### src/rtl/uart_pkg.sv
// Shared types and constants for the FIFO-fed UART transmitter.
package uart_pkg;

  localparam int unsigned MIN_BITS = 5;
  localparam int unsigned MAX_BITS = 9;

  typedef enum logic [2:0] {
    StIdle,
    StStart,
    StData,
    StParity,
    StStop
  } state_e;

  typedef enum logic [1:0] {
    ParNone    = 2'd0,
    ParEven    = 2'd1,
    ParOdd     = 2'd2,
    ParNoneAlt = 2'd3
  } par_e;

  function automatic logic [3:0] clamp_bits(input logic [3:0] bits);
    logic [3:0] res;
    res = bits;
    if (bits < 4'(MIN_BITS)) res = 4'(MIN_BITS);
    if (bits > 4'(MAX_BITS)) res = 4'(MAX_BITS);
    return res;
  endfunction

endpackage

### src/rtl/uart_frac_div.sv
// Fractional bit-period timer: each bit lasts I+c clocks where {c,acc} = acc + F.
module uart_frac_div #(
  parameter int unsigned IW = 16
) (
  input  logic          clk,
  input  logic          reset,
  input  logic          restart,
  input  logic          advance,
  input  logic          active,
  input  logic [IW-1:0] i_int,
  input  logic [7:0]    f_frac,
  output logic          bit_end
);

  logic [7:0]  acc_q;
  logic [IW:0] cnt_q;
  logic [8:0]  sum;
  logic [IW:0] base;
  logic [IW:0] len_m1;

  always_comb begin
    // A restart begins a fresh frame sequence, so the accumulator starts from zero.
    sum    = {1'b0, (restart ? 8'd0 : acc_q)} + {1'b0, f_frac};
    base   = (i_int == '0) ? {1'b1, {IW{1'b0}}} : {1'b0, i_int};
    len_m1 = base + {{IW{1'b0}}, sum[8]} - {{IW{1'b0}}, 1'b1};
  end

  always_ff @(posedge clk or negedge reset) begin
    if (!reset) begin
      acc_q <= '0;
      cnt_q <= '0;
    end else if (restart || advance) begin
      acc_q <= sum[7:0];
      cnt_q <= len_m1;
    end else if (active && (cnt_q != '0)) begin
      cnt_q <= cnt_q - 1'b1;
    end
  end

  assign bit_end = active && (cnt_q == '0);

endmodule

### src/rtl/uart_tx_fifo.sv
// UART transmitter with push FIFO, run-time frame format and 16.8 fractional divider.
module uart_tx_fifo #(
  parameter int unsigned DEPTH = 8,
  parameter int unsigned DIV_W = 24
) (
  input  logic                       clk,
  input  logic                       reset,
  input  logic                       en,
  input  logic [3:0]                 cfg_bits,
  input  logic [1:0]                 cfg_par,
  input  logic                       cfg_stop,
  input  logic [DIV_W-1:0]           div,
  input  logic                       push,
  input  logic [8:0]                 din,
  input  logic                       ovf_clr,
  output logic                       tx,
  output logic                       busy,
  output logic                       full,
  output logic                       empty,
  output logic [$clog2(DEPTH):0]     level,
  output logic                       ovf
);
  import uart_pkg::*;

  localparam int unsigned AW = $clog2(DEPTH);
  localparam int unsigned LW = AW + 1;
  localparam int unsigned IW = DIV_W - 8;

  // FIFO storage and bookkeeping
  logic [8:0]    mem_q [DEPTH];
  logic [AW-1:0] wptr_q, rptr_q;
  logic [LW-1:0] level_q;
  logic          ovf_q;
  logic          do_push;

  // Frame state
  state_e        state_q;
  logic          tx_q, busy_q;
  logic [8:0]    shift_q;
  logic [3:0]    nbits_q, sent_q;
  par_e          par_q;
  logic          stop2_q, stop_second_q, parity_q;
  logic [DIV_W-1:0] div_q;

  logic          pop, restart, advance, last_stop, bit_end, active;
  logic [DIV_W-1:0] div_sel;

  assign full    = (level_q == LW'(DEPTH));
  assign empty   = (level_q == '0);
  assign level   = level_q;
  assign ovf     = ovf_q;
  assign tx      = tx_q;
  assign busy    = busy_q;
  assign do_push = push && !full;

  always_comb begin
    active    = (state_q != StIdle);
    last_stop = (state_q == StStop) && bit_end && (!stop2_q || stop_second_q);
    pop       = en && !empty && ((state_q == StIdle) || last_stop);
    restart   = pop && (state_q == StIdle);
    advance   = bit_end && !(last_stop && !pop);
    // A back-to-back pop must time its start bit with the newly latched divisor.
    div_sel   = pop ? div : div_q;
  end

  uart_frac_div #(
    .IW (IW)
  ) u_div (
    .clk     (clk),
    .reset   (reset),
    .restart (restart),
    .advance (advance),
    .active  (active),
    .i_int   (div_sel[DIV_W-1:8]),
    .f_frac  (div_sel[7:0]),
    .bit_end (bit_end)
  );

  always_ff @(posedge clk) begin
    if (do_push) mem_q[wptr_q] <= din;
  end

  always_ff @(posedge clk or negedge reset) begin
    if (!reset) begin
      wptr_q  <= '0;
      rptr_q  <= '0;
      level_q <= '0;
      ovf_q   <= 1'b0;
    end else begin
      if (do_push) wptr_q <= wptr_q + 1'b1;
      if (pop)     rptr_q <= rptr_q + 1'b1;
      if (do_push && !pop) begin
        level_q <= level_q + 1'b1;
      end else if (!do_push && pop) begin
        level_q <= level_q - 1'b1;
      end
      // Overflow is judged on the pre-edge full flag, so a same-cycle pop does not rescue it.
      if (ovf_clr) begin
        ovf_q <= 1'b0;
      end else if (push && full) begin
        ovf_q <= 1'b1;
      end
    end
  end

  always_ff @(posedge clk or negedge reset) begin
    if (!reset) begin
      state_q       <= StIdle;
      tx_q          <= 1'b1;
      busy_q        <= 1'b0;
      shift_q       <= '0;
      nbits_q       <= 4'(MIN_BITS);
      sent_q        <= '0;
      par_q         <= ParNone;
      stop2_q       <= 1'b0;
      stop_second_q <= 1'b0;
      parity_q      <= 1'b0;
      div_q         <= '0;
    end else if (pop) begin
      state_q       <= StStart;
      tx_q          <= 1'b0;
      busy_q        <= 1'b1;
      shift_q       <= mem_q[rptr_q];
      nbits_q       <= clamp_bits(cfg_bits);
      par_q         <= par_e'(cfg_par);
      stop2_q       <= cfg_stop;
      stop_second_q <= 1'b0;
      parity_q      <= 1'b0;
      div_q         <= div;
    end else begin
      unique case (state_q)
        StIdle: begin
          tx_q   <= 1'b1;
          busy_q <= 1'b0;
        end
        StStart: begin
          if (bit_end) begin
            state_q  <= StData;
            tx_q     <= shift_q[0];
            parity_q <= shift_q[0];
            shift_q  <= shift_q >> 1;
            sent_q   <= 4'd1;
          end
        end
        StData: begin
          if (bit_end) begin
            if (sent_q == nbits_q) begin
              if ((par_q == ParEven) || (par_q == ParOdd)) begin
                state_q <= StParity;
                tx_q    <= parity_q ^ (par_q == ParOdd);
              end else begin
                state_q       <= StStop;
                tx_q          <= 1'b1;
                stop_second_q <= 1'b0;
              end
            end else begin
              tx_q     <= shift_q[0];
              parity_q <= parity_q ^ shift_q[0];
              shift_q  <= shift_q >> 1;
              sent_q   <= sent_q + 4'd1;
            end
          end
        end
        StParity: begin
          if (bit_end) begin
            state_q       <= StStop;
            tx_q          <= 1'b1;
            stop_second_q <= 1'b0;
          end
        end
        StStop: begin
          if (bit_end) begin
            if (!last_stop) begin
              stop_second_q <= 1'b1;
            end else begin
              state_q <= StIdle;
              busy_q  <= 1'b0;
            end
          end
        end
        default: begin
          state_q <= StIdle;
          tx_q    <= 1'b1;
          busy_q  <= 1'b0;
        end
      endcase
    end
  end

endmodule

### config.mk
export PLATFORM = ihp-sg13g2
export DESIGN_NAME = uart_tx_fifo
export DESIGN_NICKNAME = d
export VERILOG_FILES = /design/src/rtl/uart_pkg.sv /design/src/rtl/uart_frac_div.sv /design/src/rtl/uart_tx_fifo.sv
export SDC_FILE = /design/constraint.sdc
export NUM_CORES = 1
export LEC_CHECK = 0
export BUFFER_PORTS_ARGS = -buffer_cell sg13g2_buf_2
export CAP_MARGIN = 25
export CORE_ASPECT_RATIO = 1.5
export CORE_MARGIN = 22
export CORE_UTILIZATION = 65
export CTS_CLUSTER_DIAMETER = 30
export DETAILED_ROUTE_END_ITERATION = 10
export PLACE_DENSITY_LB_ADDON = 0.05
export SYNTH_ARGS = -nofsm -noshare
export SYNTH_HDL_FRONTEND = slang
export SYNTH_SLANG_ARGS = --single-unit
### constraint.sdc
create_clock -name clk -period 5.35 [get_ports clk]
set_clock_uncertainty 0.15 [all_clocks]
set_input_delay 1.605 -clock clk [delete_from_list [all_inputs] [get_ports clk]]
set_output_delay 1.605 -clock clk [all_outputs]
set_load 0.1 [all_outputs]
# Yosys cells after proc, flatten, opt, wreduce, memory -nomap -nowiden
# Memories as Yosys holds them, arrays and structs flattened.
# Cells that the tools add are included.
# totals
register_bits	87
latchBits	0
mem_bits_rw	72
rom_bits	0
inputBits	45
output_inout_bits	9
word_cells	151
mem_count	1
# mem_list
memory	words	word_bits	read_ports	rd_clocked_by_memory_dff	write_ports	line_no	text
mem_q	8	9	1	0	1	uart_tx_fifo.sv:30	logic [8:0] mem_q [DEPTH];
# classes
addsub	9
n_mul	0
n_div	0
magnitude_cmp	2
n_eq_ne	23
shift	0
muxes	54
bitwise_logic	3
reduce_logical	42
# ops
cell	n
two-way mux 17 bit	3
two-way mux 9 bit	4
subtractor 17 x 1 -> 17 bit, second input constant	2
two-way mux 4 bit	7
inequality test 3 bit, second input constant	9
two-way mux 24 bit	1
two-way mux 3 bit	8
two-way mux 1 bit	23
one-hot mux 9 bit (2 select lines)	1
adder 17 x 1 -> 17 bit	1
logical NOT 17 bit	1
nonzero test 17 bit	1
logical NOT 16 bit	1
one-hot mux 3 bit (5 select lines)	1
AND reduction 7 bit	2
logical AND 1 bit	13
inequality test 2 bit, second input constant	5
adder 8 x 8 -> 9 bit	1
adder 4 x 1 -> 4 bit, second input constant	2
two-way mux 8 bit	1
one-hot mux 4 bit (2 select lines)	1
AND reduction 4 bit	2
nonzero test 2 bit	4
adder 3 x 1 -> 3 bit, second input constant	2
other kinds (25)	37

# Logic depth before layout (Yosys ltp)
# Gate-level depths: netlist of the first run.
# depth
ltp_word	12
depth_mapped	19

# By module
# From an unflattened synthesis of the first run, not the netlist that was laid out.
# unflattened
hier_cells	819
area_unflattened_um2	15953.4
# by_module_without_submodules
mod	instances	cells_each	area_each_um2	seq_area_each_um2
uart_tx_fifo	1	500	11769.7	6564.5
uart_frac_div	1	319	4183.7	1224.7

# Worst setup path before layout of the first run
# OpenSTA, ideal clock, no wires.
# synth_timing
kind	in2reg
startpoint	input en
endpoint	register u_div.cnt_q[15]
arrival_ps	3231
required_time_ps	5062
setup_slack_ps	1831
cell_stages	16
cell_sequence	and2_1 -> buf_2 -> nand4_1 -> buf_2 -> nand3_1 -> buf_1 -> nand3_1 -> and4_1 -> a221oi_1 -> buf_4 -> o21ai_1 -> buf_4 -> nor3_2 -> buf_8 -> nand2_2 -> a221oi_1
# synth_between
elab_chain_len	8
elab_cells_between_ends	17
classes_between	add/sub: 3; mux: 4; reduce/logical: 10
# synth_lines
item	line_no	text
start, declared	uart_tx_fifo.sv:8	input logic en,
logical AND 1 bit * (2 in series)	uart_tx_fifo.sv:59	pop = en && !empty && ((state_q == StIdle) || last_stop);
logical AND 1 bit, or another cell as far along	uart_tx_fifo.sv:60	restart = pop && (state_q == StIdle);
two-way mux 8 bit, or another cell as far along	uart_frac_div.sv:23	sum = {1'b0, (restart ? 8'd0 : acc_q)} + {1'b0, f_frac};
adder 8 x 8 -> 9 bit, or another cell as far along	uart_frac_div.sv:23	
adder 17 x 1 -> 17 bit / logical AND 1 bit (equally long branches)	uart_frac_div.sv:25, uart_tx_fifo.sv:61	
subtractor 17 x 1 -> 17 bit / logical OR 1 bit (equally long branches)	uart_frac_div.sv:25, uart_frac_div.sv:32	
two-way mux 17 bit / nonzero test 2 bit (equally long branches)	--	
end signal, assigned	uart_frac_div.sv:34	cnt_q <= len_m1;
end signal, assigned	uart_frac_div.sv:36	cnt_q <= cnt_q - 1'b1;
end, declared	uart_frac_div.sv:16	logic [IW:0] cnt_q;
# Mark *: on every way between the ends. The rest lies on a longest branch, timed or not.
# A chain may end at the register's enable or synchronous reset.

# Worst setup path after layout of the first run
# layout_timing
startpoint	input en
endpoint	register u_div.cnt_q[4]
# Same word-level chain as after synthesis.

==> results of run 1 <==
synth_stat cells (2+ instances only):
library cell  instances  area (um2)
or4_1                 3        43.5
a221oi_1             22         319
nor4_1               23         250
nor4_2                3        65.3
nand3_1              27         245
or2_1                11        99.8
a21oi_1              51         463
o21ai_1              65         590
buf_1                60         435
buf_2                11        99.8
and3_1                2        25.4
nor3_1               33         299
buf_4                 6        87.1
nand2b_1             14         127
buf_8                 2        47.2
a22oi_1              14         152
or3_1                 3        38.1
inv_1                27         147
xor2_1                4        58.1
nor2b_1              20         181
nor2_1               46         334
mux2_1               96        1740
nand3b_1              5        63.5
dfrbpq_1            159        7790
nand4_1              12         131
nor2_2                3        32.7
a21oi_2               4        58.1
xnor2_1              23         334
a21o_1               15         191
nand2_1              49         356
and4_1                4        58.1
mux4_1               18         686
and2_1               31         281
registers in the layout, summed over array words and instances (netlist names), 2 cells and up:
register / cells
mem_q: 72
div_q: 24
u_div.cnt_q: 17
shift_q: 9
u_div.acc_q: 8
level: 4
nbits_q: 4
sent_q: 4
rptr_q: 3
state_q: 3
wptr_q: 3
par_q: 2
worst min path at each step:
| stage | from | end | slack (ns) | cells after the start |
|---|---|---|---|---|
| 6_report | ovf | ovf | 0.14 | 2 |
| 5_1_grt | tx | tx | 0.17 | 2 |
| 4_1_cts | ovf | ovf | 0.14 | 2 |
| 3_5_place_dp | ovf | ovf | 0.13 | 2 |
| 3_3_place_gp | ovf | ovf | 0.12 | 2 |
| 2_1_floorplan | shift_q[8] | shift_q[8] | 0.12 | 2 |
area by class of cell:
class                           count  area [um2]  area share (%)
Sequential cell                   159        7790            42.8
Clock buffer                       49        1500            8.26
Clock inverter                      1        5.44          0.0299
Multi-Input combinational cell    606        7300            40.0
Tie cell                           72         523            2.87
Timing Repair Buffer              118         953            5.23
Inverter                           27         147           0.807
routing by layer:
| metal | vias up | wire length, um |
|---|---|---|
| Metal1 | 3510 | - |
| Metal2 | 3405 | 18000 |
| Metal3 | 315 | 10500 |
| Metal4 | 0 | 1900 |
| Metal5 | - | 0 |
worst max-delay path: stages:
cell	delay [ns]
buf_2	0.07
and2_1	0.15
nand4_1	0.42
nand2_1	0.35
buf_1	0.28
buf_1	0.26
mux2_1	0.26
nand2_1	0.07
o21ai_1	0.17
nor3_2	0.24
buf_1	0.19
buf_1	0.17
a21o_1	0.14
nand3_1	0.08
stage by stage:
step                      instances  total power (uW)  area, um2
after floorplan                 943              2500      16400
after global placement          982              2600      16700
after detailed placement        982              2640      16700
after CTS                      1032              3930      18200
after global routing           1032              4040      18200
final                          1032              3920      18200
where the power goes:
part / internal (uW) / switching, uW
logic: 287 / 249
clock network: 886 / 402
registers: 1980 / 116
total: 3160 / 767
cell families after synthesis:
kind of cell	synth area share (%)
xor gates and xnor gates	2.46
DFF	49.0
AOI/OAI and AO/OA	11.1
buffers and inverters	5.13
muxes	15.3
and+or+nand+nor	17.0
other	0.0456
==> flow_summary.toml, run 1 <==
[route]
wl_per_cell_um = 29.5
drt-total-wl_um = 30400
drt_iter0_drc = 556
drc = 0
first_pass_iters = 4
vias = 7230
viasPerCell = 7.01
drtAntennaViolNets = 0

[placement]
dp_slack_ns = 0.666
port_buffers = 53
hpwl_um = 22900
gp_congestion = 0.477

[clock_tree]
hold_buffers = 0
cts_resized = 0
cts_tree = "done"
clkTransAtPathRegs_ns = 0.03
clockBufferDepth = 3
ctsHtreeMaxLevel = 5
cts_root_buffer = "buf_8"
numCtsBuffers = 49
cts_sinks = 159
clk_latency_ns = 0.37
postCtsSetupBuffers = 0

[floorplanning]
rows = 50
chipWidth_um = 172
die_area_mm2 = 0.0405
pin_count = 54
core-area_mm2 = 0.0240
n_tap_cell = 0
start_util_pct = 66.2
die_y_um = 236

[yosys]
synth_ff_type = "dfrbpq_1"
synth_warnings = 1
syn_avg_cell_area_um2 = 18.2
ys_seq_elements = 159
netlist_area_mm2 = 0.0159
yosysSeqAreaShare_pct = 49.0
yosysUniqueCellTypes = 39
syn_inst = 872

[global_routing]
grt_max_degree = 17
grt_util_metal4_pct = 0.374
grt_use_metal2_pct = 30.9
top_usage_layer = "Metal2"
use_metal3_pct = 12.2
grt_pass1_wl_um = 47500
antenna_found_initial = 0
grt_usage_pct = 10.3
overflow = 0
first_global_vias = 6897

[timing]
worst_pin_slew_ns = 0.501
postLayoutSetupSlackWorst_ns = 0.978
relSlewSlack_pct = 80.0
final_hold_viol_count = 0
whs_ns = 0.136
rsz0062_at_grt = "false"
slew_viol_final = 0
setup_viol = 0
drv_fanout = 1
clock.fmax_mhz = 229
setup-tns-final_ns = 0
post-route-period-util_pct = 81.7
min_period_ns = 4.37

[run_status]
outcome = "finished, violations left"
violations = "max-fanout violations"

[cells_and_area]
synthToLayoutAreaGrowth_pct = 14.5
drive_gt1_share_pct = 11.3
mostFrequentLayoutCells = "dfrbpq_1, mux2_1, tiehi"
diodes = 0
nets = 1078
nFillCells = 995
final_util_pct = 75.8
final_common_cell = "dfrbpq_1"

[pwr]
ir_drop_mv = 2.45
leakage_uw = 0.493
p_per_area_mw_per_mm2 = 215

[worst_setup_path]
endpoint = "u_div.cnt_q[4]"
path_class = "in -> reg"
startpoint_type = "input pin"
worstRegToRegCells = 14
endpoint_kind = "flop"
cp-startpoint = "en"
worstPathArrival_ns = 4.46
crit_required_ns = 5.44
regToRegSetupSlack_ns = 1.68
cp_max_fo = 8
worstReg2RegStart = "u_div.cnt_q[8]"
r2r_end = "u_div.cnt_q[4]"

[flow_run]
maxCapViolations = 0

[min_path]
min_path_type = "reg -> reg"
(Power assumes the default switching activity.)
==> inputs of run 2 (changes only) <==
Settings changed: CORE_UTILIZATION 65 to 55.
Clock period 5.35 ns to 3.7 ns, I/O delays scaled along.
==> flow_summary.toml, run 2 (synthesis results as in run 1) <==
[clock_tree]
clockBufferDepth = 3
numCtsBuffers = 49
hold_buffers = 0
ctsHtreeMaxLevel = 5
clk_latency_ns = 0.37
cts_sinks = 159
clkTransAtPathRegs_ns = 0.03
postCtsSetupBuffers = 0
cts_tree = "done"
cts_root_buffer = "buf_8"
cts_resized = 0

[route]
drtAntennaViolNets = 0
vias = 6931
first_pass_iters = 5
drc = 0
drt-total-wl_um = 29600
drt_iter0_drc = 488
viasPerCell = 6.66
wl_per_cell_um = 28.4

[global_routing]
grt_usage_pct = 8.62
grt_pass1_wl_um = 46300
overflow = 0
antenna_found_initial = 0
first_global_vias = 6924
grt_max_degree = 17

[cells_and_area]
top_register = "mem_q"
mostFrequentLayoutCells = "dfrbpq_1, mux2_1, tiehi"
largest_register_ffs = 72
drive_gt1_share_pct = 11.5
diodes = 0
nFillCells = 1362
final_common_cell = "dfrbpq_1"
nets = 1087
final_util_pct = 64.6
largest_registers = "mem_q x72, div_q x24, u_div.cnt_q x17"
synthToLayoutAreaGrowth_pct = 15.0

[placement]
hpwl_um = 22900
port_buffers = 53
gp_congestion = 0.514

[worst_setup_path]
worstRegToRegCells = 13
cp_max_fo = 8
path_class = "in -> reg"
regToRegSetupSlack_ns = 0.63
endpoint_kind = "flop"
crit_required_ns = 3.79
worstReg2RegStart = "u_div.cnt_q[0]"
startpoint_type = "input pin"
worstPathArrival_ns = 3.33
r2r_end = "u_div.cnt_q[15]"

[floorplanning]
die_area_mm2 = 0.0461
core-area_mm2 = 0.0283
chipWidth_um = 183
start_util_pct = 56.2
rows = 54
pin_count = 54
die_y_um = 252
n_tap_cell = 0

[pwr]
p_per_area_mw_per_mm2 = 308
ir_drop_mv = 7.44
leakage_uw = 0.751

[run_status]
outcome = "finished, violations left"
violations = "max-fanout violations"

[timing]
worst_pin_slew_ns = 0.548
setup_viol = 0
slew_viol_final = 0
final_hold_viol_count = 0
post-route-period-util_pct = 87.7
min_period_ns = 3.24
clock.fmax_mhz = 308
rsz0062_at_grt = "false"
whs_ns = 0.140
setup-tns-final_ns = 0
relSlewSlack_pct = 78.1
drv_fanout = 1

[min_path]
hold_depth = 2
min_path_type = "reg -> reg"
min-delay-start = "ovf"
holdPathEnd = "ovf"

[flow_run]
maxCapViolations = 0
[run 2: report_power, final]
part | total (uW) | internal, uW | switching [uW]
Combinational | 759 | 416 | 343
Sequential | 3020 | 2870 | 153
Clock | 1860 | 1280 | 575
[run 2: worst max-delay path by stage]
stage	cells past startpoint	to	slack, ns	start
2_1_floorplan	16	u_div.cnt_q[15]	0.68	en
3_3_place_gp	13	u_div.cnt_q[15]	0.25	en
3_5_place_dp	13	u_div.cnt_q[15]	0.13	en
4_1_cts	13	u_div.cnt_q[15]	0.54	en
5_1_grt	13	u_div.cnt_q[15]	0.32	en
6_report	13	u_div.cnt_q[15]	0.46	en
[run 2: routing by layer]
| layer | vias up | GRT usage, % | routed length, um |
|---|---|---|---|
| Metal1 | 3531 | - | - |
| Metal4 | 6 | 0.453 | 1470 |
| Metal3 | 214 | 11.2 | 10700 |
| Metal5 | - | 0 | 11 |
| Metal2 | 3180 | 24.4 | 17400 |
[run 2: area by class of cell]
type | instances | area [um2] | area share (%)
clock buffer | 49 | 1500 | 8.23
clock inverter | 1 | 5.44 | 0.0298
inverter | 27 | 147 | 0.804
multi-input combinational | 606 | 7300 | 39.9
sequential | 159 | 7790 | 42.6
tie | 72 | 523 | 2.86
timing repair buffer | 127 | 1020 | 5.60
[run 2: through the flow]
step / power, uW / setup WS [ns] / instances / cell area (um2)
after detailed placement: 3800 / 0.133 / 991 / 16800
final: 5640 / 0.456 / 1041 / 18300
after global placement: 3770 / 0.251 / 991 / 16800
after floorplan: 3610 / 0.676 / 943 / 16400
after CTS: 5670 / 0.540 / 1041 / 18300
after global routing: 5830 / 0.317 / 1041 / 18300
[run 2: critical path, stage by stage]
cell      delay [ns]
buf_2           0.08
and2_1          0.15
nand4_1         0.30
nand2_1         0.14
buf_1           0.24
buf_1           0.22
a21oi_1         0.14
or4_1           0.21
or2_1           0.15
nor3_1          0.16
nor2b_1         0.21
and4_1          0.19
a221oi_1        0.04
==> inputs of run 3 (changes only) <==
Settings changed: MAX_ROUTING_LAYER set to Metal4.
==> flow_summary.toml, run 3 (synthesis results as in run 1) <==
[pwr]
power_uw = 5640
p_per_area_mw_per_mm2 = 308
ir_drop_mv = 7.45
leakage_uw = 0.751

[floorplanning]
rows = 54
die_y_um = 252
die_area_mm2 = 0.0461
core-area_mm2 = 0.0283
chipWidth_um = 183
start_util_pct = 56.2
n_tap_cell = 0
pin_count = 54

[worst_setup_path]
startpoint_type = "input pin"
regToRegSetupSlack_ns = 0.61
crit_chain = "buf_2 -> and2_1 -> nand4_1 -> nand2_1 -> buf_1 -> buf_1 -> a21oi_1 -> or4_1 -> or2_1 -> nor3_1 -> nor2b_1 -> and4_1 -> a221oi_1"
worstPathArrival_ns = 3.34
endpoint = "u_div.cnt_q[15]"
cpMaxStageDelayCell = "nand4_1"
worstRegToRegCells = 13
cp_common_cell = "buf_1"
slowest_delay_ns = 0.31
cp_max_fo = 8
cp-startpoint = "en"
r2r_end = "u_div.cnt_q[15]"
endpoint_kind = "flop"
worstReg2RegStart = "u_div.cnt_q[0]"
crit_required_ns = 3.79
path_class = "in -> reg"

[clock_tree]
cts_sinks = 159
postCtsSetupBuffers = 0
hold_buffers = 0
clockBufferDepth = 3
ctsHtreeMaxLevel = 5
cts_tree = "done"
numCtsBuffers = 49
cts_resized = 0
clkTransAtPathRegs_ns = 0.03
clk_latency_ns = 0.37
cts_root_buffer = "buf_8"

[cells_and_area]
synthToLayoutAreaGrowth_pct = 15.0
diodes = 0
final_util_pct = 64.6
top_register = "mem_q"
mostFrequentLayoutCells = "dfrbpq_1, mux2_1, tiehi"
seq_area_mm2 = 0.00779
nFillCells = 1362
largest_registers = "mem_q x72, div_q x24, u_div.cnt_q x17"
largest_register_ffs = 72
final_common_cell = "dfrbpq_1"
multi_input_area_mm2 = 0.00730
fin_area_mm2 = 0.0183
drive_gt1_share_pct = 11.5
nets = 1087

[timing]
post-route-period-util_pct = 87.9
drv_fanout = 1
whs_ns = 0.139
setup-tns-final_ns = 0
setup_viol = 0
final_hold_viol_count = 0
relSlewSlack_pct = 79.3
rsz0062_at_grt = "false"
clock.fmax_mhz = 307
worst_pin_slew_ns = 0.518
slew_viol_final = 0
min_period_ns = 3.25

[placement]
hpwl_um = 22900
place_area_mm2 = 0.0168
port_buffers = 53
gp_congestion = 0.623

[route]
drt-total-wl_um = 29500
wl_per_cell_um = 28.4
drt_iter0_drc = 530
wl_metal3_um = 10700
viasPerCell = 6.66
wl_metal2_um = 17200
drtAntennaViolNets = 0
first_pass_iters = 5
route.metal4.wl_um = 1630
drc = 0
vias = 6936

[global_routing]
grt_pass1_wl_um = 46400
grt_max_degree = 17
grt_usage_pct = 12.0
antenna_found_initial = 0
overflow = 0
first_global_vias = 6950

[flow_run]
maxCapViolations = 0

[run_status]
violations = "max-fanout violations"
outcome = "finished, violations left"

[min_path]
min_path_type = "reg -> reg"
## run 3: cell counts in the layout (fill, tap and decap cells not counted)
Identical to the previous run, type by type.
## run 3: worst min path at each step
stage	from	endpoint	slack, ns	cells after the start
final	ovf	ovf	0.14	2
after CTS	ovf	ovf	0.14	2
after global placement	ovf	ovf	0.12	2
after global routing	ovf	ovf	0.16	2
after detailed placement	ovf	ovf	0.13	2
after floorplan	shift_q[8]	shift_q[8]	0.12	2
## run 3: worst max-delay path: cells and delay by family
family                 cells  cell delay (ns)
AND/OR/NAND/NOR            8             1.53
AO/OA/AOI/OAI              2             0.18
buffers and inverters      3             0.54
## run 3: area by class of cell
type / count / share of cell area [%]
Sequential cell: 159 / 42.6
Timing Repair Buffer: 127 / 5.60
Inverter: 27 / 0.804
Tie cell: 72 / 2.86
Clock buffer: 49 / 8.23
Clock inverter: 1 / 0.0298
Multi-Input combinational cell: 606 / 39.9
## run 3: power breakdown
group	switching [uW]	internal [uW]
Sequential	153	2870
Clock	573	1280
Combinational	343	416
Total	1070	4570
## run 3: routing by layer
layer   part of all wire, %  up-vias  global-route usage (%)
Metal1                    -     3529                       -
Metal2                   58     3179                    24.6
Metal3                   36      228                    11.1
Metal4                  5.5        0                   0.453
Metal5                    0        -                       -
## run 3: per-stage QoR
stage | worst slack, ns | cells
6_report | 0.447 | 1041
2_1_floorplan | 0.676 | 943
3_5_place_dp | 0.133 | 991
5_1_grt | 0.315 | 1041
3_3_place_gp | 0.251 | 991
4_1_cts | 0.540 | 1041
